[config.mk]
export PLATFORM = asap7
export DESIGN_NAME = ts_record_packer
export DESIGN_NICKNAME = d
export VERILOG_FILES = /design/src/rtl/ts_record_packer.sv
export SDC_FILE = /design/constraint.sdc
export NUM_CORES = 2
export LEC_CHECK = 0
export CAP_MARGIN = 20
export CORE_MARGIN = 1.5
export CORE_UTILIZATION = 30
export CORNER = WC
export CTS_BUF_LIST = BUFx2_ASAP7_75t_R
export CTS_CLUSTER_SIZE = 28
export DETAILED_ROUTE_END_ITERATION = 10
export DONT_BUFFER_PORTS = 1
export PLACE_DENSITY_LB_ADDON = 0.1
export SETUP_SLACK_MARGIN = 50.0
export SLEW_MARGIN = 10
export SYNTH_ARGS = -nofsm -noshare
export SYNTH_HDL_FRONTEND = slang
export SYNTH_SLANG_ARGS = --single-unit
export TNS_END_PERCENT = 100
[constraint.sdc]
# times in ps, capacitances in fF
create_clock -name clk -period 600 [get_ports clk]
set_clock_uncertainty 10 [all_clocks]
set_input_delay 120 -clock clk [delete_from_list [all_inputs] [get_ports clk]]
set_output_delay 120 -clock clk [all_outputs]
set_load 5 [all_outputs]
[src/rtl/ts_record_packer.sv]
// Batches timestamp records and emits each batch as one big-endian framed byte packet.
// Define TS_RECORD_CHECKSUM_EN to append an XOR checksum byte after the last record.
module ts_record_packer #(
    parameter int ID_W         = 4,
    parameter int TS_W         = 64,
    parameter int RECS_PER_PKT = 4,
    parameter int TIMEOUT_CYC  = 1024
) (
    input  logic            clk,
    input  logic            rst_n,
    input  logic            in_valid,
    output logic            in_ready,
    input  logic [ID_W-1:0] in_id,
    input  logic [TS_W-1:0] in_start_ts,
    input  logic [TS_W-1:0] in_end_ts,
    input  logic [TS_W-1:0] in_delta,
    output logic [7:0]      m_data,
    output logic            m_valid,
    input  logic            m_ready,
    output logic            m_last,
    output logic [15:0]     pkt_count
);
    localparam int REC_BYTES = 1 + 3 * (TS_W / 8);
    localparam int REC_BITS  = 8 * REC_BYTES;
    localparam int CW        = $clog2(RECS_PER_PKT + 1);
    localparam int IW        = (RECS_PER_PKT > 1) ? $clog2(RECS_PER_PKT) : 1;
    localparam int BW        = $clog2(REC_BYTES);
    localparam logic [CW-1:0] FULL    = CW'(RECS_PER_PKT);
    localparam logic [31:0]   TO_LAST = 32'(TIMEOUT_CYC - 1);
    localparam logic [BW-1:0] LAST_B  = BW'(REC_BYTES - 1);

`ifdef TS_RECORD_CHECKSUM_EN
    typedef enum logic [1:0] {COLLECT = 2'd0, HDR = 2'd1, REC = 2'd2, TRL = 2'd3} state_t;
`else
    typedef enum logic [1:0] {COLLECT = 2'd0, HDR = 2'd1, REC = 2'd2} state_t;
`endif

    state_t              state_r;
    logic [CW-1:0]       count_r;
    logic [31:0]         timer_r;
    logic [7:0]          seq_r;
    logic [15:0]         pkt_count_r;
    logic                in_ready_r;
    logic                m_valid_r;
    logic                m_last_r;
    logic [7:0]          m_data_r;
    logic [1:0]          hidx_r;
    logic [IW-1:0]       ridx_r;
    logic [BW-1:0]       bcnt_r;
    logic [REC_BITS-1:0] sh_r;

    logic [ID_W-1:0] id_buf    [RECS_PER_PKT];
    logic [TS_W-1:0] start_buf [RECS_PER_PKT];
    logic [TS_W-1:0] end_buf   [RECS_PER_PKT];
    logic [TS_W-1:0] delta_buf [RECS_PER_PKT];

    logic                accept_s;
    logic [CW-1:0]       count_nxt_s;
    logic                last_rec_s;
    logic [IW-1:0]       load_idx_s;
    logic [REC_BITS-1:0] load_word_s;
    logic [7:0]          hdr_next_s;

    function automatic logic [REC_BITS-1:0] rec_word(input logic [IW-1:0] idx);
        return {8'(id_buf[idx]), start_buf[idx], end_buf[idx], delta_buf[idx]};
    endfunction

    assign accept_s    = in_valid && in_ready_r;
    assign count_nxt_s = count_r + CW'(accept_s);
    assign last_rec_s  = (ridx_r == IW'(count_r - CW'(1)));

    // Next header byte and the record word to load when a record starts
    always_comb begin
        hdr_next_s  = 8'h00;
        load_idx_s  = (state_r == REC) ? ridx_r + IW'(1) : '0;
        load_word_s = rec_word(load_idx_s);
        case (hidx_r)
            2'd0:    hdr_next_s = seq_r;
            2'd1:    hdr_next_s = 8'(count_r);
            default: hdr_next_s = 8'h00;
        endcase
    end

    // Record buffer, written in arrival order; stale entries are never read
    always_ff @(posedge clk) begin
        if (accept_s) begin
            id_buf[count_r[IW-1:0]]    <= in_id;
            start_buf[count_r[IW-1:0]] <= in_start_ts;
            end_buf[count_r[IW-1:0]]   <= in_end_ts;
            delta_buf[count_r[IW-1:0]] <= in_delta;
        end
    end

`ifdef TS_RECORD_CHECKSUM_EN
    logic [7:0] csum_r;

    // Running XOR of every byte handed downstream in the current packet
    always_ff @(posedge clk) begin
        if (!rst_n || state_r == COLLECT) begin
            csum_r <= 8'h00;
        end else if (m_valid_r && m_ready) begin
            csum_r <= csum_r ^ m_data_r;
        end
    end
`endif

    // Collect/flush sequencer; m_data always holds the byte currently offered
    always_ff @(posedge clk) begin
        if (!rst_n) begin
            state_r     <= COLLECT;
            count_r     <= '0;
            timer_r     <= 32'd0;
            seq_r       <= 8'h00;
            pkt_count_r <= 16'h0000;
            in_ready_r  <= 1'b0;
            m_valid_r   <= 1'b0;
            m_last_r    <= 1'b0;
            m_data_r    <= 8'h00;
            hidx_r      <= 2'd0;
            ridx_r      <= '0;
            bcnt_r      <= '0;
            sh_r        <= '0;
        end else begin
            case (state_r)
                COLLECT: begin
                    count_r <= count_nxt_s;
                    if (accept_s && count_r == '0) begin
                        timer_r <= 32'd0;
                    end else if (count_r != '0) begin
                        timer_r <= timer_r + 32'd1;
                    end
                    if (count_nxt_s == FULL || (count_r != '0 && timer_r == TO_LAST)) begin
                        state_r    <= HDR;
                        hidx_r     <= 2'd0;
                        m_valid_r  <= 1'b1;
                        m_data_r   <= 8'hA5;
                        m_last_r   <= 1'b0;
                        in_ready_r <= 1'b0;
                    end else begin
                        in_ready_r <= 1'b1;
                    end
                end
                HDR: begin
                    if (m_ready) begin
                        if (hidx_r != 2'd3) begin
                            hidx_r   <= hidx_r + 2'd1;
                            m_data_r <= hdr_next_s;
                        end else begin
                            state_r  <= REC;
                            ridx_r   <= '0;
                            bcnt_r   <= '0;
                            m_data_r <= load_word_s[REC_BITS-1 -: 8];
                            sh_r     <= load_word_s << 8;
                        end
                    end
                end
                REC: begin
                    if (m_ready) begin
                        if (bcnt_r != LAST_B) begin
                            bcnt_r   <= bcnt_r + BW'(1);
                            m_data_r <= sh_r[REC_BITS-1 -: 8];
                            sh_r     <= sh_r << 8;
`ifndef TS_RECORD_CHECKSUM_EN
                            m_last_r <= last_rec_s && (bcnt_r == LAST_B - BW'(1));
`endif
                        end else if (!last_rec_s) begin
                            ridx_r   <= ridx_r + IW'(1);
                            bcnt_r   <= '0;
                            m_data_r <= load_word_s[REC_BITS-1 -: 8];
                            sh_r     <= load_word_s << 8;
                        end else begin
`ifdef TS_RECORD_CHECKSUM_EN
                            state_r  <= TRL;
                            m_data_r <= csum_r ^ m_data_r;
                            m_last_r <= 1'b1;
`else
                            state_r     <= COLLECT;
                            m_valid_r   <= 1'b0;
                            m_last_r    <= 1'b0;
                            m_data_r    <= 8'h00;
                            seq_r       <= seq_r + 8'd1;
                            pkt_count_r <= pkt_count_r + 16'd1;
                            count_r     <= '0;
                            timer_r     <= 32'd0;
                            in_ready_r  <= 1'b1;
`endif
                        end
                    end
                end
`ifdef TS_RECORD_CHECKSUM_EN
                TRL: begin
                    if (m_ready) begin
                        state_r     <= COLLECT;
                        m_valid_r   <= 1'b0;
                        m_last_r    <= 1'b0;
                        m_data_r    <= 8'h00;
                        seq_r       <= seq_r + 8'd1;
                        pkt_count_r <= pkt_count_r + 16'd1;
                        count_r     <= '0;
                        timer_r     <= 32'd0;
                        in_ready_r  <= 1'b1;
                    end
                end
`endif
                default: begin
                    state_r <= COLLECT;
                end
            endcase
        end
    end

    assign in_ready  = in_ready_r;
    assign m_data    = m_data_r;
    assign m_valid   = m_valid_r;
    assign m_last    = m_last_r;
    assign pkt_count = pkt_count_r;
endmodule

==> results.txt <==
Iteration-0 DRC Markers: 1064
Placement Rows: 175
HPWL Detailed: 12.1 mm
Max IR drop VDD: 1.86 mV
Die ar.: 2550 µm²
Comb pwr share: 22.2%
Reg-to-Reg Start: ridx_r[1]$_SDFFE_PN0P_
Final ANT Viol Nets: 0
Arr. time, crit path: 771 ps
Power per cell area: 5320 nW/µm²
Post-synth net total: 5118
Unrepaired setup endpoints after global routing: yes
Total number of vias: 51799
Synth unique cells: 39
Syn avg cell area: 0.138 µm²
WP data required: 791 ps
Total Wirelength: 20.0 mm
CP Class: flop to flop
Mean routed wirelength per cell: 2.86 µm
Fill count: 11035
Remaining DRCs: 0
Hold_ws: 54.5 ps
CP Cell Sequence: BUFx3 > BUFx6f > XNOR2x2 > OR3x2 > BUFx6f > BUFx12f > BUFx12f > OR3x1 > AO221x1 > AOI21x1
Worst R2R Setup Slack: 21 ps
Total grt overflow: 0
Hold Path Class: primary input to flop
Post-synthesis async set-or-reset flop share: 0%
F_max: 1.73 GHz
Iteration count of the initial detailed-routing pass: 4
Hold Path End: end_buf[2][9]$_DFFE_PP_
Global-route wire length before repair: 27.9 mm
Layout overhead on the synthesized area: 21.8%
Max stage delay cell, worst path: DFFHQNx1
Max Buffers Root-to-Sink: 3
Initial Util: 30.2%
Max_slew headroom: 21.9%
Total GRT Usage: 8.79%
Final nets: 6613
Internal power: 3.19 mW
Max-slew violations: 0
CP Launch Type: flop
Num Clock Sinks: 1057
Via density: 7.40
H-tree depth: 4
Placer congestion estimate: 0.548
Sw Ratio: 27.0%
Post-Place Worst Slack: 45.7 ps
Psw: 1.18 mW
Leakage power figure: 10500 nW
Synth Cell Area: 676 µm²
Final min period: 579 ps
Number of instances in the placed design: 5101
Register area: 308 µm²
Max-cap violation count: 0
IO Port Bufs: 0
Worst Tran Pin Value: 250 ps
Most used DFF post-synth: DFFHQNx1
CTS buffer count: 200
Flop and latch count out of synthesis: 1057
Die Span Y: 50.5 µm
Number of global-route vias before repair: 45820
Yosys warns: 1
CP max FO: 9
CTS tree: done
Finish-stage setup viols: 0
Diode count: 0
Crit share post-route: 96.6%
Crit. End Element: flop
Terminus of the critical flop-to-flop path: sh_r[106]$_SDFFE_PN0P_
Root Driver: BUFx2
Reg2Reg Depth: 10
Clock slew at reported path FFs: 40 ps
Setup TNS: 0 ps
Fin worst setup slack: 20.6 ps
Gate count of the mapped netlist: 4918
Clock power share: 23.8%
Hold Fails Final Rpt: 0
Fraction of layout cells with a size suffix above 1: 45.9%
Slowest stage delay, CP: 89 ps
Hold depth: 7
IO Pins: 227
Largest net degree at the start of global routing: 62
Status: finished clean
Die W: 50.5 µm
Non-Filler Instances: 6999
Sequential power share: 54.0%
Clk Latency, worst-skew pair: 247 ps
Seq/Total Area, Yosys: 45.6%
Area of the multi-input gates: 331 µm²
HP Start: in_end_ts[9]
CORE AREA: 2240 µm²
kinds of logic (layout without fill, tap and decap cells):
group	Yosys count	in the layout	synth area share, %
DFF	1057	1057	45.6
AOI/OAI and AO/OA	1509	1509	25.0
and+or+nand+nor	1780	1780	23.3
xor gates and xnor gates	24	24	0.576
buffers and inverters	548	2191	5.64
flip-flops by register name (all words and copies together) (netlist names), 3 cells and up:
signal     cells
count_r        3
end_buf      256
timer_r       32
bcnt_r         5
id_buf        16
pkt_count     16
start_buf    256
m_data         8
sh_r         192
delta_buf    256
seq_r          8
cells in the mapped netlist, types with 4 or more instances:
cell / number / area share (%)
OA211x2: 54 / 0.93
DFFHQNx1: 1057 / 46
NOR2x1: 810 / 10
AOI211x1: 5 / 0.13
AO21x1: 814 / 11
OAI21x1: 27 / 0.47
NAND2x1: 54 / 0.70
AOI21x1: 194 / 3.3
INVx1: 90 / 0.58
AND2x2: 397 / 5.1
OR5x1: 17 / 0.29
OA21x2: 28 / 0.42
BUFx3: 39 / 0.50
AND4x1: 11 / 0.17
AND5x1: 4 / 0.069
AND3x1: 48 / 0.62
OAI22x1: 6 / 0.13
OR2x2: 184 / 2.4
BUFx2: 413 / 4.5
NOR3x1: 5 / 0.12
XNOR2x2: 14 / 0.33
XOR2x2: 7 / 0.17
AO32x1: 5 / 0.086
OR4x1: 21 / 0.32
OA222x2: 181 / 4.7
AO221x1: 184 / 4.0
OR3x1: 227 / 2.9
stage by stage:
stage,total power [mW],utilization (%),instance area (µm²)
CTS,4.37,35.0,785
floorplan,3.16,-,676
global placement,3.24,30.2,677
global route,4.55,36.7,824
detailed placement,3.24,30.2,677
finish,4.39,36.7,824
what timing repair did:
action,4_1_cts,5_1_grt
endpoints found under the setup margin,211,401
resized for setup,56,158
hold buffers,1097,373
cloned,1,22
hold endpoints to repair,985,698
setup buffers,26,29
pin swaps,0,23
final cells by class:
class | instances | share of cell area, %
clock buffer | 306 | 2.71
clock inverter | 44 | 0.342
inverter | 91 | 0.554
multi-input combinational | 3313 | 40.2
sequential | 1057 | 37.4
tap | 438 | 1.55
timing repair buffer | 1750 | 17.2
power groups by stage:
stage,combinational [mW],clock [mW],sequential (mW)
6_report,0.975,1.04,2.37
5_1_grt,1.03,1.14,2.38
4_1_cts,0.930,1.07,2.37
3_5_place_dp,0.809,0,2.43
3_3_place_gp,0.807,0,2.43
2_1_floorplan,0.753,0,2.41
worst max path at each step:
stage	start	to	slack, ps	depth (start not counted)
5_1_grt	m_data[7]$_SDFFE_PN0P_	m_data[7]	0.8	1
3_5_place_dp	ridx_r[1]$_SDFFE_PN0P_	sh_r[61]$_SDFFE_PN0P_	46	8
6_report	ridx_r[1]$_SDFFE_PN0P_	sh_r[106]$_SDFFE_PN0P_	21	10
3_3_place_gp	ridx_r[1]$_SDFFE_PN0P_	sh_r[65]$_SDFFE_PN0P_	50	8
2_1_floorplan	in_ready$_SDFFE_PN0P_	m_data[2]$_SDFFE_PN0P_	81	9
4_1_cts	in_ready$_SDFFE_PN0P_	in_ready	17	2
cell usage in the layout (no fill, tap or decap), drive strengths merged, types with 6 or more instances in the layout:
cell	instances
AND2	397
AND3	48
AND4	11
AO21	814
AO221	184
AOI21	194
BUF	2056
DFFHQN	1057
INV	135
NAND2	54
NOR2	810
OA21	28
OA211	54
OA222	181
OAI21	27
OAI22	6
OR2	184
OR3	227
OR4	21
OR5	17
XNOR2	16
XOR2	8
worst max-delay path, delay by kind of cell (launching register included):
| kind | cells | cell delay [ps] |
|---|---|---|
| simple gates | 2 | 114 |
| buf+inv | 5 | 166 |
| flops | 1 | 89 |
| compound gates | 2 | 70 |
| xor+xnor | 1 | 52 |
layer usage:
layer  GRT usage [%]  routed length (µm)  up-vias  share of wire, %
M3              17.4                9410     1968                47
M2              21.6                8940    29146                45
M6                 0                   0        0                 0
M4              2.05                1120      425               5.6
M1                 -                   -    20260                 -
M7                 0                   0        -                 0
M5              1.79                 528        0               2.6
Note: power is estimated with default switching activity, not from simulation.
